[config.mk]
export PLATFORM = asap7
export DESIGN_NAME = fxp32_add_arb
export DESIGN_NICKNAME = d
export VERILOG_FILES = /design/src/rtl/fxp32_pkg.sv /design/src/rtl/fxp32_cla.sv /design/src/rtl/fxp32_add_arb.sv
export SDC_FILE = /design/constraint.sdc
export NUM_CORES = 1
export LEC_CHECK = 0
export ABC_AREA = 1
export BUFFER_PORTS_ARGS = -buffer_cell BUFx2_ASAP7_75t_R
export CORE_MARGIN = 2.5
export CORE_UTILIZATION = 28
export CORNER = BC
export DETAILED_ROUTE_END_ITERATION = 6
export HOLD_SLACK_MARGIN = 10.0
export PLACE_DENSITY = 0.56
export RECOVER_POWER = 100
export SLEW_MARGIN = 15
export SYNTH_ARGS = -nofsm -noshare
export SYNTH_HDL_FRONTEND = slang
export SYNTH_SLANG_ARGS = --single-unit
[constraint.sdc]
# times in ps, capacitances in fF
create_clock -name clk -period 615 [get_ports clk]
set_input_delay 30.75 -clock clk [delete_from_list [all_inputs] [get_ports clk]]
set_output_delay 30.75 -clock clk [all_outputs]
set_load 2 [all_outputs]
[src/rtl/fxp32_pkg.sv]
// Shared widths, response-slot state encoding and small helpers for the
// fxp32 shared-adder arbiter.
package fxp32_pkg;

  localparam int FXP32_WIDTH = 32;
  localparam int OPCNT_WIDTH = 16;
  localparam int CLA_GROUP   = 4;

  typedef enum logic {
    ST_EMPTY = 1'b0,
    ST_FULL  = 1'b1
  } rsp_state_e;

  // Two's-complement overflow: carry into the sign bit disagrees with carry out of it.
  function automatic logic signed_ovf(input logic c_into_msb, input logic c_out_msb);
    return c_into_msb ^ c_out_msb;
  endfunction

endpackage

[src/rtl/fxp32_cla.sv]
// 32-bit carry-lookahead adder built from 4-bit lookahead groups; also exposes
// the carry into the sign bit so the caller can detect signed overflow.
module fxp32_cla
  import fxp32_pkg::*;
(
  input  logic [FXP32_WIDTH-1:0] a_i,
  input  logic [FXP32_WIDTH-1:0] b_i,
  input  logic                   cin_i,
  output logic [FXP32_WIDTH-1:0] sum_o,
  output logic                   c_msb_o,
  output logic                   cout_o
);

  localparam int NGRP = FXP32_WIDTH / CLA_GROUP;

  logic [FXP32_WIDTH-1:0] gen_bit;
  logic [FXP32_WIDTH-1:0] prop_bit;
  logic [FXP32_WIDTH-1:0] carry_bit;
  logic [NGRP-1:0]        grp_gen;
  logic [NGRP-1:0]        grp_prop;
  logic [NGRP:0]          grp_carry;

  assign gen_bit  = a_i & b_i;
  assign prop_bit = a_i ^ b_i;

  genvar gi;
  generate
    for (gi = 0; gi < NGRP; gi++) begin : g_grp
      localparam int B = CLA_GROUP * gi;

      assign grp_gen[gi] = gen_bit[B+3]
                         | (prop_bit[B+3] & gen_bit[B+2])
                         | (prop_bit[B+3] & prop_bit[B+2] & gen_bit[B+1])
                         | (prop_bit[B+3] & prop_bit[B+2] & prop_bit[B+1] & gen_bit[B]);
      assign grp_prop[gi] = &prop_bit[B+3:B];

      assign carry_bit[B]   = grp_carry[gi];
      assign carry_bit[B+1] = gen_bit[B] | (prop_bit[B] & grp_carry[gi]);
      assign carry_bit[B+2] = gen_bit[B+1]
                            | (prop_bit[B+1] & gen_bit[B])
                            | (prop_bit[B+1] & prop_bit[B] & grp_carry[gi]);
      assign carry_bit[B+3] = gen_bit[B+2]
                            | (prop_bit[B+2] & gen_bit[B+1])
                            | (prop_bit[B+2] & prop_bit[B+1] & gen_bit[B])
                            | (prop_bit[B+2] & prop_bit[B+1] & prop_bit[B] & grp_carry[gi]);
    end
  endgenerate

  // Group carries only depend on group generate/propagate terms, never on bit carries.
  always_comb begin
    grp_carry    = '0;
    grp_carry[0] = cin_i;
    for (int i = 0; i < NGRP; i++) begin
      grp_carry[i+1] = grp_gen[i] | (grp_prop[i] & grp_carry[i]);
    end
  end

  assign sum_o   = prop_bit ^ carry_bit;
  assign c_msb_o = carry_bit[FXP32_WIDTH-1];
  assign cout_o  = grp_carry[NGRP];

endmodule

[src/rtl/fxp32_add_arb.sv]
// Round-robin arbiter sharing one CLA adder among NREQ requesters, with a
// single registered response slot and a wrapping response counter.
module fxp32_add_arb
  import fxp32_pkg::*;
#(
  parameter int NREQ = 4,
  parameter int IDW  = 2
) (
  input  logic                        clk,
  input  logic                        rst,
  input  logic [NREQ-1:0]             req_valid,
  output logic [NREQ-1:0]             req_ready,
  input  logic [NREQ*FXP32_WIDTH-1:0] req_a,
  input  logic [NREQ*FXP32_WIDTH-1:0] req_b,
  input  logic [NREQ-1:0]             req_sub,
  output logic                        rsp_valid,
  input  logic                        rsp_ready,
  output logic [FXP32_WIDTH-1:0]      rsp_sum,
  output logic                        rsp_ovf,
  output logic [IDW-1:0]              rsp_id,
  output logic [OPCNT_WIDTH-1:0]      op_count
);

  rsp_state_e             state_q;
  logic [IDW-1:0]         ptr_q;
  logic [FXP32_WIDTH-1:0] sum_q;
  logic                   ovf_q;
  logic [IDW-1:0]         id_q;
  logic [OPCNT_WIDTH-1:0] cnt_q;
  logic [OPCNT_WIDTH-1:0] cnt_d;

  logic [FXP32_WIDTH-1:0] a_arr [NREQ];
  logic [FXP32_WIDTH-1:0] b_arr [NREQ];

  logic                   grant_found;
  logic [IDW-1:0]         grant_idx;
  logic [IDW-1:0]         cand_idx;
  logic                   slot_free;
  logic                   xfer;
  logic                   rsp_fire;

  logic [FXP32_WIDTH-1:0] op_a;
  logic [FXP32_WIDTH-1:0] op_b;
  logic                   op_cin;
  logic [FXP32_WIDTH-1:0] sum_d;
  logic                   c_msb;
  logic                   c_out;

  function automatic logic [IDW-1:0] rr_idx(input logic [IDW-1:0] base, input int offs);
    int s;
    s = int'(base) + offs;
    if (s >= NREQ) s = s - NREQ;
    return IDW'(s);
  endfunction

  genvar gi;
  generate
    for (gi = 0; gi < NREQ; gi++) begin : g_unpack
      assign a_arr[gi]     = req_a[FXP32_WIDTH*gi +: FXP32_WIDTH];
      assign b_arr[gi]     = req_b[FXP32_WIDTH*gi +: FXP32_WIDTH];
      assign req_ready[gi] = xfer && (grant_idx == IDW'(gi));
    end
  endgenerate

  // First valid requester after the last winner, wrapping around.
  always_comb begin
    grant_found = 1'b0;
    grant_idx   = '0;
    cand_idx    = '0;
    for (int k = 1; k <= NREQ; k++) begin
      cand_idx = rr_idx(ptr_q, k);
      if (!grant_found && req_valid[cand_idx]) begin
        grant_found = 1'b1;
        grant_idx   = cand_idx;
      end
    end
  end

  assign rsp_valid = (state_q == ST_FULL);
  assign rsp_fire  = rsp_valid && rsp_ready;
  assign slot_free = !rsp_valid || rsp_ready;
  assign xfer      = grant_found && slot_free && !rst;

  // Subtract is A + ~B + 1 through the same adder.
  assign op_a   = a_arr[grant_idx];
  assign op_b   = req_sub[grant_idx] ? ~b_arr[grant_idx] : b_arr[grant_idx];
  assign op_cin = req_sub[grant_idx];

  fxp32_cla u_cla (
    .a_i     (op_a),
    .b_i     (op_b),
    .cin_i   (op_cin),
    .sum_o   (sum_d),
    .c_msb_o (c_msb),
    .cout_o  (c_out)
  );

  assign cnt_d = rsp_fire ? cnt_q + 1'b1 : cnt_q;

  always_ff @(posedge clk) begin
    if (rst) begin
      state_q <= ST_EMPTY;
      ptr_q   <= IDW'(NREQ - 1);
      sum_q   <= '0;
      ovf_q   <= 1'b0;
      id_q    <= '0;
      cnt_q   <= '0;
    end else begin
      cnt_q <= cnt_d;
      if (xfer) begin
        ptr_q <= grant_idx;
        sum_q <= sum_d;
        ovf_q <= signed_ovf(c_msb, c_out);
        id_q  <= grant_idx;
      end
      case (state_q)
        ST_EMPTY: if (xfer) state_q <= ST_FULL;
        ST_FULL:  if (rsp_ready && !xfer) state_q <= ST_EMPTY;
        default:  state_q <= ST_EMPTY;
      endcase
    end
  end

  assign rsp_sum  = sum_q;
  assign rsp_ovf  = ovf_q;
  assign rsp_id   = id_q;
  assign op_count = cnt_q;

endmodule

# Yosys cells after proc, flatten, opt, wreduce, memory -nomap -nowiden
# Index checks and enable logic that the tools add are counted.
word_totals:
  in_bits: 267
  reg_bits: 54
classes:
  n_mux: 32
  magnitude_cmp: 10
  bitwise_logic: 207
  n_eq_ne: 3
  reduce_logical: 27
  n_addsub: 9
op_table:
  columns: ["operator", "count"]
  rows:
  - ["$mux 32", 5]
  - ["$bmux 32 s2", 2]
  - ["$and 1x1->1", 120]
  - ["$or 1x1->1", 80]
  - ["$xor 32x32->32", 2]
  - ["$and 32x32->32", 1]
  - ["$not 32->32", 1]
  - ["$reduce_and 4->1", 8]
  - ["$add 16x1->16 const B", 1]
  - ["$mux 2", 8]
  - ["$lt 2x3->1 const B", 5]
  - ["$ge 3x3->1 const B", 4]
  - ["$logic_and 1x1->1", 11]
  - ["$mux 1", 11]
  - ["$bmux 1 s2", 5]
  - ["$sub 2x1->2 const B", 4]
  - ["$add 2x2->3 const B", 2]
  - ["$logic_not 1->1", 6]
  - ["$add 2x3->4 const B", 1]
  - ["$eq 2x2->1 const B", 2]
  - ["$ge 4x3->1 const B", 1]
  - ["$add 2x1->3 const B", 1]
  - ["$not 2->3", 1]
  - ["$eq 2x1->1 const B", 1]
  - ["other kinds (5)", 5]

# Depth between registers and ports, before layout
# Gate-level depths: netlist (run 1).
depth:
  ltp_word: 42
  mapped_depth: 28
  mapped_depth_nobuf: 27

# Hierarchy
# Synthesis (run 1) repeated with hierarchy kept, for this count alone.
unflattened:
  hier_cells: 1026
  hier_area_um2: 111.260
by_module_without_submodules:
  columns: ["module", "cells_each", "instances", "seq_area_each_um2", "area_each_um2"]
  rows:
  - ["fxp32_add_arb", 814, 1, 15.746, 89.069]
  - ["fxp32_cla", 212, 1, 0.000, 22.191]

# Worst setup path before layout (run 1)
# No wires, ideal clock.
synth_path:
  path_kind: "register -> register"
  startpoint: "register ptr_q[0]"
  endpoint: "register sum_q[27] (netlist: rsp_sum[27])"
  setup_time_ps: 15.1
  synth_period_minus_slack_ps: 482.5
  arrival_time_ps: 467.5
  t_required_ps: 599.9
  n_path_buf: 3
  path_slack_ps: 132.5
  path_stages_with_launch: 25
  cell_sequence: "DFFHQNx1 -> BUFx12f -> XNOR2x1 -> OAI21x1 -> NAND2x2 -> AOI21x1 -> NAND2x2 -> NAND2x2 -> NAND2x2 -> INVx3 -> BUFx2 -> BUFx2 -> AO22x1 -> AOI221x1 -> NOR2x1 -> INVx1 -> AND2x2 -> AND3x1 -> NAND2x1 -> OAI21x1 -> FAx1 -> OAI21x1 -> MAJx2 -> XOR2x2 -> OA21x2"
synth_between:
  elab_chain_len: 40
  elab_cells_between_ends: 128
  cone_classes: "add/sub: 8; order compare: 4; mux: 29; bitwise: 73; reduce/logical: 14"
synth_rtl:
  columns: ["element", "line", "text"]
  rows:
  - ["start: declaration", "fxp32_add_arb.sv:25", "logic [IDW-1:0] ptr_q;"]
  - ["start signal: assignment", "fxp32_add_arb.sv:103", "ptr_q <= IDW'(NREQ - 1);"]
  - ["start signal: assignment", "fxp32_add_arb.sv:111", "ptr_q <= grant_idx;"]
  - ["$add 2x1->3", "fxp32_add_arb.sv:51", "s = int'(base) + offs;"]
  - ["$ge 3x3->1 or $sub 2x1->2 (tied branches)", "fxp32_add_arb.sv:52", "if (s >= NREQ) s = s - NREQ;"]
  - ["$mux 2", "fxp32_add_arb.sv:52", null]
  - ["$bmux 1 s2", "fxp32_add_arb.sv:72", "if (!grant_found && req_valid[cand_idx]) begin"]
  - ["$mux 1 (not written as such)", "fxp32_add_arb.sv:72", null]
  - ["$mux 1", "fxp32_add_arb.sv:72", null]
  - ["$logic_not 1->1", "fxp32_add_arb.sv:72", null]
  - ["$logic_and 1x1->1", "fxp32_add_arb.sv:72", null]
  - ["(+24 left out)", null, null]
  - ["$or 1x1->1", "fxp32_cla.sv:54", "grp_carry[i+1] = grp_gen[i] | (grp_prop[i] & grp_carry[i]);"]
  - ["$and 1x1->1", "fxp32_cla.sv:54", null]
  - ["$or 1x1->1", "fxp32_cla.sv:54", null]
  - ["$and 1x1->1", "fxp32_cla.sv:54", null]
  - ["$or 1x1->1", "fxp32_cla.sv:54", null]
  - ["$and 1x1->1", "fxp32_cla.sv:45", "| (prop_bit[B+2] & prop_bit[B+1] & prop_bit[B] & grp_carry[gi]);"]
  - ["$or 1x1->1", "fxp32_cla.sv:45", null]
  - ["$xor 32x32->32", "fxp32_cla.sv:58", "assign sum_o = prop_bit ^ carry_bit;"]
  - ["end signal: assignment", "fxp32_add_arb.sv:112", "sum_q <= sum_d;"]
  - ["end: declaration", "fxp32_add_arb.sv:26", "logic [FXP32_WIDTH-1:0] sum_q;"]
# Parallel ways exist; a longest one is shown, timed or not. The select of a mux whose other input is x is not followed.
# A chain may end at the register's enable or synchronous reset.

# Final worst setup path (run 1)
# Ends and elaborated chain as after synthesis.

==> results of run 1 <==
## cell usage after synthesis (8+ instances only)
master and number:
INVx1 128, NAND2x1 96, NOR2x1 77, AOI21x1 71, DFFHQNx1 54, XOR2x2 54, AO21x1 53, OAI21x1 53
OA21x2 52, AO22x1 48, AND3x1 31, BUFx2 26, AO221x1 23, NAND2x2 19, AOI22x1 18, AND2x2 17
NOR2x2 15, NAND3x1 13, BUFx6f 12, XNOR2x2 12, XOR2x1 12, AOI221x1 9, FAx1 8
## final cells by class
type,count,share of cell area
multi-input combinational,698,0.609
timing repair buffer,340,0.188
sequential,54,0.118
inverter,136,0.0454
tap,144,0.0314
clock inverter,3,0.00415
clock buffer,5,0.00382
## state kept, by name, summed over array words and instances (netlist names)
register,flops
rsp_id,2
rsp_sum,32
ptr_q,2
op_count,16
rsp_ovf,1
rsp_valid,1
## cell families (layout without fill, tap and decap cells)
logic type | after synthesis | in the layout
flops | 54 | 54
buf+inv | 189 | 484
fa+ha+maj | 12 | 12
compound gates | 333 | 333
simple gates | 273 | 273
xor+xnor | 80 | 80
## layout by cell type (no fill, tap or decap), drive strengths merged
cell     netlist  final
NOR2          92     92
CKINVDC        0      1
XNOR2         14     14
DFFHQN        54     54
OR2            2      2
AOI21         71     71
AND3          31     31
NOR3           2      2
OAI21         53     53
INV          136    138
OAI22          4      4
AND2          17     17
AOI22         18     18
MAJ            4      4
FA             8      8
AO221         23     23
AOI221         9      9
OR3            1      1
XOR2          66     66
AO21          53     53
OA21          52     52
AO22          50     50
NAND3         13     13
NAND2        115    115
BUF           53    345
## routing by layer
metal / wire, um / global-route usage / vias up
M6: 0 / 0 / 0
M3: 1360 / 0.110 / 517
M7: 0 / 0 / -
M2: 1240 / 0.128 / 4738
M1: - / - / 3708
M4: 536 / 0.0524 / 200
M5: 369 / 0.0390 / 2
## per-stage QoR
stage	worst slack [ps]	cells
floorplan	132	941
global placement	53.8	1370
detailed placement	48.9	1370
CTS	48.5	1380
global route	12.2	1380
finish	32.5	1380
## worst paths after layout
check	to	slack (ps)	cells past startpoint
setup reg to reg	rsp_sum[27]$_SDFFE_PP0P_	33	24
setup / recovery	rsp_sum[27]$_SDFFE_PP0P_	33	24
hold / removal	rsp_valid$_SDFF_PP0_	19	4
hold reg to reg	rsp_sum[16]$_SDFFE_PP0P_	37	1
## worst register-to-register path, stage delays in order (launching register included)
cell and delay [ps]:
DFFHQNx1 65, BUFx2 37, NOR2x2 20, NOR2x1 15, NOR2x1 19, NOR2x1 13, AOI21x1 11, NAND2x2 15
NOR2x2 23, NAND2x2 30, INVx3 28, BUFx3 60, AO22x1 26, AOI221x1 17, NOR2x1 20, INVx1 11
AND2x2 19, AND3x1 22, NAND2x1 11, OAI21x1 18, FAx1 23, OAI21x1 15, MAJx2 19, XOR2x2 23
OA21x2 15
## repair_timing
item | 4_1_cts | 5_1_grt
hold buffers | 2 | 0
gates resized for setup | 0 | 0
hold endpoints to repair | 4 | 0
==> impl_metrics.ini, run 1 <==
[run_status]
outcome = complete, no violations

[sta]
setup_tns_ps = 0
fmax_ghz = 1.72
finalCritPeriodShare = 0.947
final.min_clock_period_ps = 582
setup_violations = 0
drv_slew = 0
clock_skew_ps = 3.01
tightest_slew_ps = 223
finalHoldViolCount = 0
slew-limit-headroom = 0.302
holdWs_ps = 18.7
rsz0062_at_grt = false

[setup_path]
crit_buf_inv = 4
critical-path-slowest-cell = DFFHQNx1
startpoint_type = flop
r2r-start = ptr_q[0]$_SDFFE_PP1P_
crit_path_end_kind = flop
crit_family = simple AND/OR/NAND/NOR gates
arrival_ps = 621
startpoint = ptr_q[0]$_SDFFE_PP1P_
path_cells = BUFx2, NOR2x2, NOR2x1, NOR2x1, NOR2x1, AOI21x1, NAND2x2, NOR2x2, NAND2x2, INVx3, BUFx3, AO22x1, AOI221x1, NOR2x1, INVx1, AND2x2, AND3x1, NAND2x1, OAI21x1, FAx1, OAI21x1, MAJx2, XOR2x2, OA21x2
path_class = flop to flop
required_ps = 653
crit_top_cell = NOR2x1
slowest_delay_ps = 65
cp_max_fo = 34

[synth]
synth_comb_area_leader = compound AO/OA/AOI/OAI gates
postSynthAreaPerCell_sq_um = 0.116
synth.ff_latch_count = 54
synth_cell_type_count = 35
synth_fa_ha_area_frac = 0.0197
synth_top_flop_cell = DFFHQNx1
synthSimpleGateAreaFrac = 0.247
synthCells = 941
synth-compound-area-share = 0.360
yosysSeqAreaShare = 0.144
synth_xor_area_frac = 0.119
ys_warn_count = 1
synth_fp_nets = 1216
synthTopCellsByArea = DFFHQNx1 14%, XOR2x2 7.9%, NAND2x1 7.7%
netlist_area_sq_um = 109
async_flop_share = 0
yosysTopAreaCell = DFFHQNx1
synth_top_area_share = 0.144

[clocking]
htree_levels = 2
cts-root-buf = BUFx4
path_clk_slew_ps = 25
cts_setup_buffers = 0
cts_buffer_depth = 2
worstSkewPairLatency_ps = 47
cts.sinks = 54
cts_tree = done
cts_made_buffers = 5

[drt]
drt_iter0_drc = 183
routed_wl_um = 3500
vias_per_cell = 6.64
wl_per_cell_um = 2.54
detail-route-antenna-nets = 0
vias = 9165
dr.pass1.iters = 4
drc = 0

[min_path]
hp-start = rsp_ready
hp-class = primary input to flop

[finish]
antenna_cells = 0
final_area_sq_um = 134
multi_input_area_sq_um = 81.4
regArea_sq_um = 15.7
drive_gt1_frac = 0.427
syn_to_final_growth_pct = 22.2
fillers = 1980
fin_util = 0.349
fin_nets = 1510

[die]
row_count = 72
boundaryPins = 323
start_util = 0.285
die_width_um = 24.8
dieHeight_um = 24.8
coreArea_sq_um = 383
dieArea_sq_um = 613

[placement]
place_congestion = 0.555
dpl_cell_area_sq_um = 133
place_hpwl_um = 3080
portBuffers = 322

[global_route]
grt_remaining_overflow = 0
grt_pass1_wl_um = 5060
grt_pass1_vias = 8844
grt_max_degree = 53
grt.total_usage = 0.0661

[job]
maxCapViolCount = 0
Power of run 1 is left out: the tool's default activity adds up to more than one toggle a clock period on the data nets, which glitch-free logic cannot reach.
==> run 2: changes to the inputs <==
--- a/config.mk
+++ b/config.mk
@@ -7,7 +7,7 @@
 export LEC_CHECK = 0
 export ABC_AREA = 1
 export BUFFER_PORTS_ARGS = -buffer_cell BUFx2_ASAP7_75t_R
-export CORE_MARGIN = 2.5
+export CORE_MARGIN = 1
 export CORE_UTILIZATION = 28
 export CORNER = BC
 export DETAILED_ROUTE_END_ITERATION = 6
==> impl_metrics.ini, run 2 (synthesis results as in run 1) <==
[setup_path]
path_class = flop to flop
crit_path_end_kind = flop
worst_r2r_path_depth = 24
arrival_ps = 626
startpoint = ptr_q[0]$_SDFFE_PP1P_
worst-path-stages = 24
rrSetupSlack_ps = 27
crit_buf_inv = 3
r2r_end = rsp_sum[27]$_SDFFE_PP0P_
slowest_delay_ps = 62
crit_family = simple AND/OR/NAND/NOR gates
startpoint_type = flop
required_ps = 653
crit_end = rsp_sum[27]$_SDFFE_PP0P_
r2r-start = ptr_q[0]$_SDFFE_PP1P_
critical-path-slowest-cell = DFFHQNx2
path_cells = INVx3, NOR2x1, NOR2x1, NAND2x1, NAND2x1, OAI21x1, NOR2x2, NOR2x2, NOR2x2, BUFx6f, AO22x1, AOI221x1, XOR2x2, NOR2x1, INVx1, AND2x2, AND3x1, NAND2x1, OAI21x1, FAx1, OAI21x1, MAJx2, XOR2x2, OA21x2
cp_max_fo = 37

[finish]
fin_nets = 1507
final_cell_mix = 324 x BUFx2, 129 x INVx1, 98 x NAND2x1
syn_to_final_growth_pct = 22.3
largest_reg_flops = 32
final_common_cell = BUFx2
antenna_cells = 0
drive_gt1_frac = 0.427
fillers = 1994

[die]
start_util = 0.285
dieArea_sq_um = 473
row_count = 72
dieHeight_um = 21.8
die_width_um = 21.8
boundaryPins = 323
coreArea_sq_um = 383

[sta]
clock_skew_ps = 2.48
slew-limit-headroom = 0.294
finalCritPeriodShare = 0.956
rsz0062_at_grt = false
setup_violations = 0
final.min_clock_period_ps = 588
tightest_slew_ps = 226
fmax_ghz = 1.70
setup_tns_ps = 0
finalHoldViolCount = 0
drv_slew = 0

[drt]
drt_iter0_drc = 199
wl_per_cell_um = 2.21
routed_wl_um = 3040
vias = 9156
detail-route-antenna-nets = 0
vias_per_cell = 6.65
drc = 0
dr.pass1.iters = 4

[global_route]
grtUsagem2 = 0.176
use_m3 = 0.135
grt_pass1_vias = 8976
grt_remaining_overflow = 0
m4_usage = 0.0340
grt_max_degree = 43
grt_pass1_wl_um = 4670
grt-busiest-layer = M2
grt.total_usage = 0.0765

[min_path]
hp-class = primary input to flop

[placement]
portBuffers = 322
place_congestion = 0.582
place_hpwl_um = 2620

[clocking]
htree_levels = 2
cts_made_buffers = 5
cts_tree = done
path_clk_slew_ps = 23
cts.sinks = 54
cts-root-buf = BUFx4
worstSkewPairLatency_ps = 46
cts_buffer_depth = 2

[job]
maxCapViolCount = 0

[run_status]
outcome = complete, no violations
-- run 2: stage by stage --
step	cell area [sq um]	setup slack (ps)	utilization	hold WS, ps	std cells
after global routing	134	1.40	0.349	16.4	1377
final	134	27.0	0.349	17.7	1377
after global placement	132	30.0	0.346	36.0	1367
after detailed placement	132	20.1	0.346	36.3	1367
after floorplan	109	132	-	35.1	941
after CTS	134	20.2	0.349	18.2	1377
-- run 2: worst min path at each step --
stage                                   startpoint                       end  slack [ps]  depth (start not counted)
after floorplan           rsp_sum[12]$_SDFFE_PP0P_  rsp_sum[12]$_SDFFE_PP0P_          35                          1
after global placement    rsp_sum[20]$_SDFFE_PP0P_  rsp_sum[20]$_SDFFE_PP0P_          36                          1
after detailed placement  rsp_sum[16]$_SDFFE_PP0P_  rsp_sum[16]$_SDFFE_PP0P_          36                          1
after CTS                                rsp_ready      rsp_valid$_SDFF_PP0_          18                          4
after global routing                           rst    rsp_id[0]$_SDFFE_PP0P_          16                          3
final                                          rst    rsp_id[0]$_SDFFE_PP0P_          18                          3
-- run 2: final cells by class --
type                       instances  area, sq um  share of cell area
timing repair buffer             337         25.0               0.187
sequential                        54         15.8               0.118
multi-input combinational        698         81.4               0.609
clock buffer                       6        0.948             0.00709
tap                              144         4.20              0.0314
clock inverter                     2        0.219             0.00164
inverter                         136         6.08              0.0455
-- run 2: what timing repair did --
action	CTS	global route
setup buffers	0	0
hold buffers	2	0
resized for setup	0	1
endpoints found under the hold margin	4	0
endpoints found under the setup margin	0	2
-- run 2: worst register-to-register path: stages, from the launching register on --
cell and delay, ps:
DFFHQNx2 62, INVx3 18, NOR2x1 20, NOR2x1 16, NAND2x1 15, NAND2x1 12, OAI21x1 15, NOR2x2 29
NOR2x2 47, NOR2x2 43, BUFx6f 30, AO22x1 44, AOI221x1 12, XOR2x2 30, NOR2x1 11, INVx1 11
AND2x2 19, AND3x1 22, NAND2x1 11, OAI21x1 18, FAx1 23, OAI21x1 14, MAJx2 19, XOR2x2 23
OA21x2 15
-- run 2: metal layers --
metal  wire (um)  vias to the layer above  part of all wire
M1             -                     3703                 -
M5           223                        0             0.073
M6             0                        0                 0
M7             0                        -                 0
M3          1260                      528              0.41
M4           302                      216             0.099
M2          1260                     4709              0.41
Power of run 2 is left out for the same reason.
==> run 3: changes to the inputs <==
--- a/config.mk
+++ b/config.mk
@@ -11,7 +11,7 @@
 export CORE_UTILIZATION = 28
 export CORNER = BC
 export DETAILED_ROUTE_END_ITERATION = 6
-export HOLD_SLACK_MARGIN = 10.0
+export HOLD_SLACK_MARGIN = 8.0
 export PLACE_DENSITY = 0.56
 export RECOVER_POWER = 100
 export SLEW_MARGIN = 15
==> constraint.sdc (replaced) <==
# times in ps, capacitances in fF
create_clock -name clk -period 615 [get_ports clk]
set_input_delay 0 -clock clk [delete_from_list [all_inputs] [get_ports clk]]
set_output_delay 0 -clock clk [all_outputs]
set_load 2 [all_outputs]
==> impl_metrics.ini, run 3 (synthesis results as in run 1) <==
[die]
row_count = 72
die_width_um = 21.8
dieArea_sq_um = 473
boundaryPins = 323
start_util = 0.285
dieHeight_um = 21.8
coreArea_sq_um = 383

[clocking]
cts_tree = done
cts-root-buf = BUFx4
cts_buffer_depth = 2
cts.sinks = 54
worstSkewPairLatency_ps = 45
cts_made_buffers = 5
path_clk_slew_ps = 22
post_cts_resized = 0
htree_levels = 2

[drt]
routed_wl_um = 3100
drt_iter0_drc = 162
wl_per_cell_um = 2.23
vias = 9339
dr.pass1.iters = 4
wl_m2_um = 1250
detail-route-antenna-nets = 0
vias_per_cell = 6.72
top_layer_used = M5
dr_wl_m4_um = 335
drc = 0
wl_m3_um = 1270

[job]
maxCapViolCount = 0

[finish]
final_cell_mix = 335 x BUFx2, 130 x INVx1, 97 x NAND2x1
fin_nets = 1519
syn_to_final_growth_pct = 22.9
largest_reg_flops = 32
antenna_cells = 0
drive_gt1_frac = 0.433
final_common_cell = BUFx2
fin_util = 0.351

[min_path]
hp-class = primary input to flop
hold_path_depth = 5

[sta]
setup_violations = 0
drv_slew = 0
slew-limit-headroom = 0.299
setup_tns_ps = 0
finalHoldViolCount = 0
finalCritPeriodShare = 0.963
final.min_clock_period_ps = 592
clock_skew_ps = 2.44
tightest_slew_ps = 224
rsz0062_at_grt = false
fmax_ghz = 1.69

[setup_path]
worst_r2r_path_depth = 24
arrival_ps = 629
crit_path_end_kind = flop
path_class = flop to flop
required_ps = 652
rrSetupSlack_ps = 23
cp_max_fo = 29
startpoint_type = flop

[global_route]
grt.total_usage = 0.0769
grt_pass1_wl_um = 4670
grt_remaining_overflow = 0
grt_max_degree = 50
grt_pass1_vias = 9144

[placement]
place_hpwl_um = 2630
portBuffers = 322
place_congestion = 0.579

[run_status]
outcome = complete, no violations
==> run 3: cell types whose count changed in the layout (fill, tap and decap cells not counted), moves of 2 or more <==
cell,change
BUFx12,+2
BUFx2,+11
BUFx3,+3
BUFx6f,-2
==> run 3: metrics by stage <==
stage	cells	setup slack, ps	hold WS [ps]	area [sq um]
global placement	1368	30.1	28.3	132
floorplan	941	132	8.89	109
detailed placement	1368	28.1	28.1	132
CTS	1389	26.8	8.48	134
finish	1389	23.0	10.2	134
global route	1389	1.62	10.0	134
==> run 3: what timing repair did <==
| action | in CTS | in global routing |
|---|---|---|
| hold buffers | 13 | 0 |
| setup buffers | 0 | 0 |
| hold endpoints to repair | 16 | 0 |
==> run 3: per-layer routing <==
| layer | track usage | vias up |
|---|---|---|
| M6 | 0 | 0 |
| M5 | 0.0346 | 0 |
| M4 | 0.0354 | 224 |
| M7 | 0 | - |
| M2 | 0.175 | 4818 |
| M1 | - | 3721 |
| M3 | 0.135 | 576 |
==> run 3: critical path, cell delays in order (launching register included) <==
cell and delay (ps):
DFFHQNx1 73, INVx3 25, NOR2x1 21, NOR2x1 16
NOR2x1 20, NOR2x1 12, AOI21x1 11, NAND2x2 14
NOR2x2 26, NAND2x2 30, INVx3 30, BUFx3 38
AO22x1 26, AOI221x1 19, NOR2x1 20, INVx1 11
AND2x2 19, AND3x1 22, NAND2x1 11, OAI21x1 18
FAx1 23, OAI21x1 14, MAJx2 19, XOR2x2 23
OA21x2 15
==> run 3: cell type report <==
class	instances	area (sq um)
fill	1963	249
multi-input combinational	698	81.5
timing repair buffer	349	25.8
sequential	54	15.7
inverter	136	6.07
tap	144	4.20
clock buffer	7	0.977
clock inverter	1	0.0729
==> run 3: final timing paths <==
check	endpoint	start
worst max register to register	rsp_sum[27]$_SDFFE_PP0P_	ptr_q[0]$_SDFFE_PP1P_
worst min-delay path	rsp_sum[31]$_SDFFE_PP0P_	req_a[63]
worst max-delay path	rsp_sum[27]$_SDFFE_PP0P_	ptr_q[0]$_SDFFE_PP1P_
worst min register to register	rsp_sum[8]$_SDFFE_PP0P_	rsp_sum[8]$_SDFFE_PP0P_
Power of run 3 is left out for the same reason.
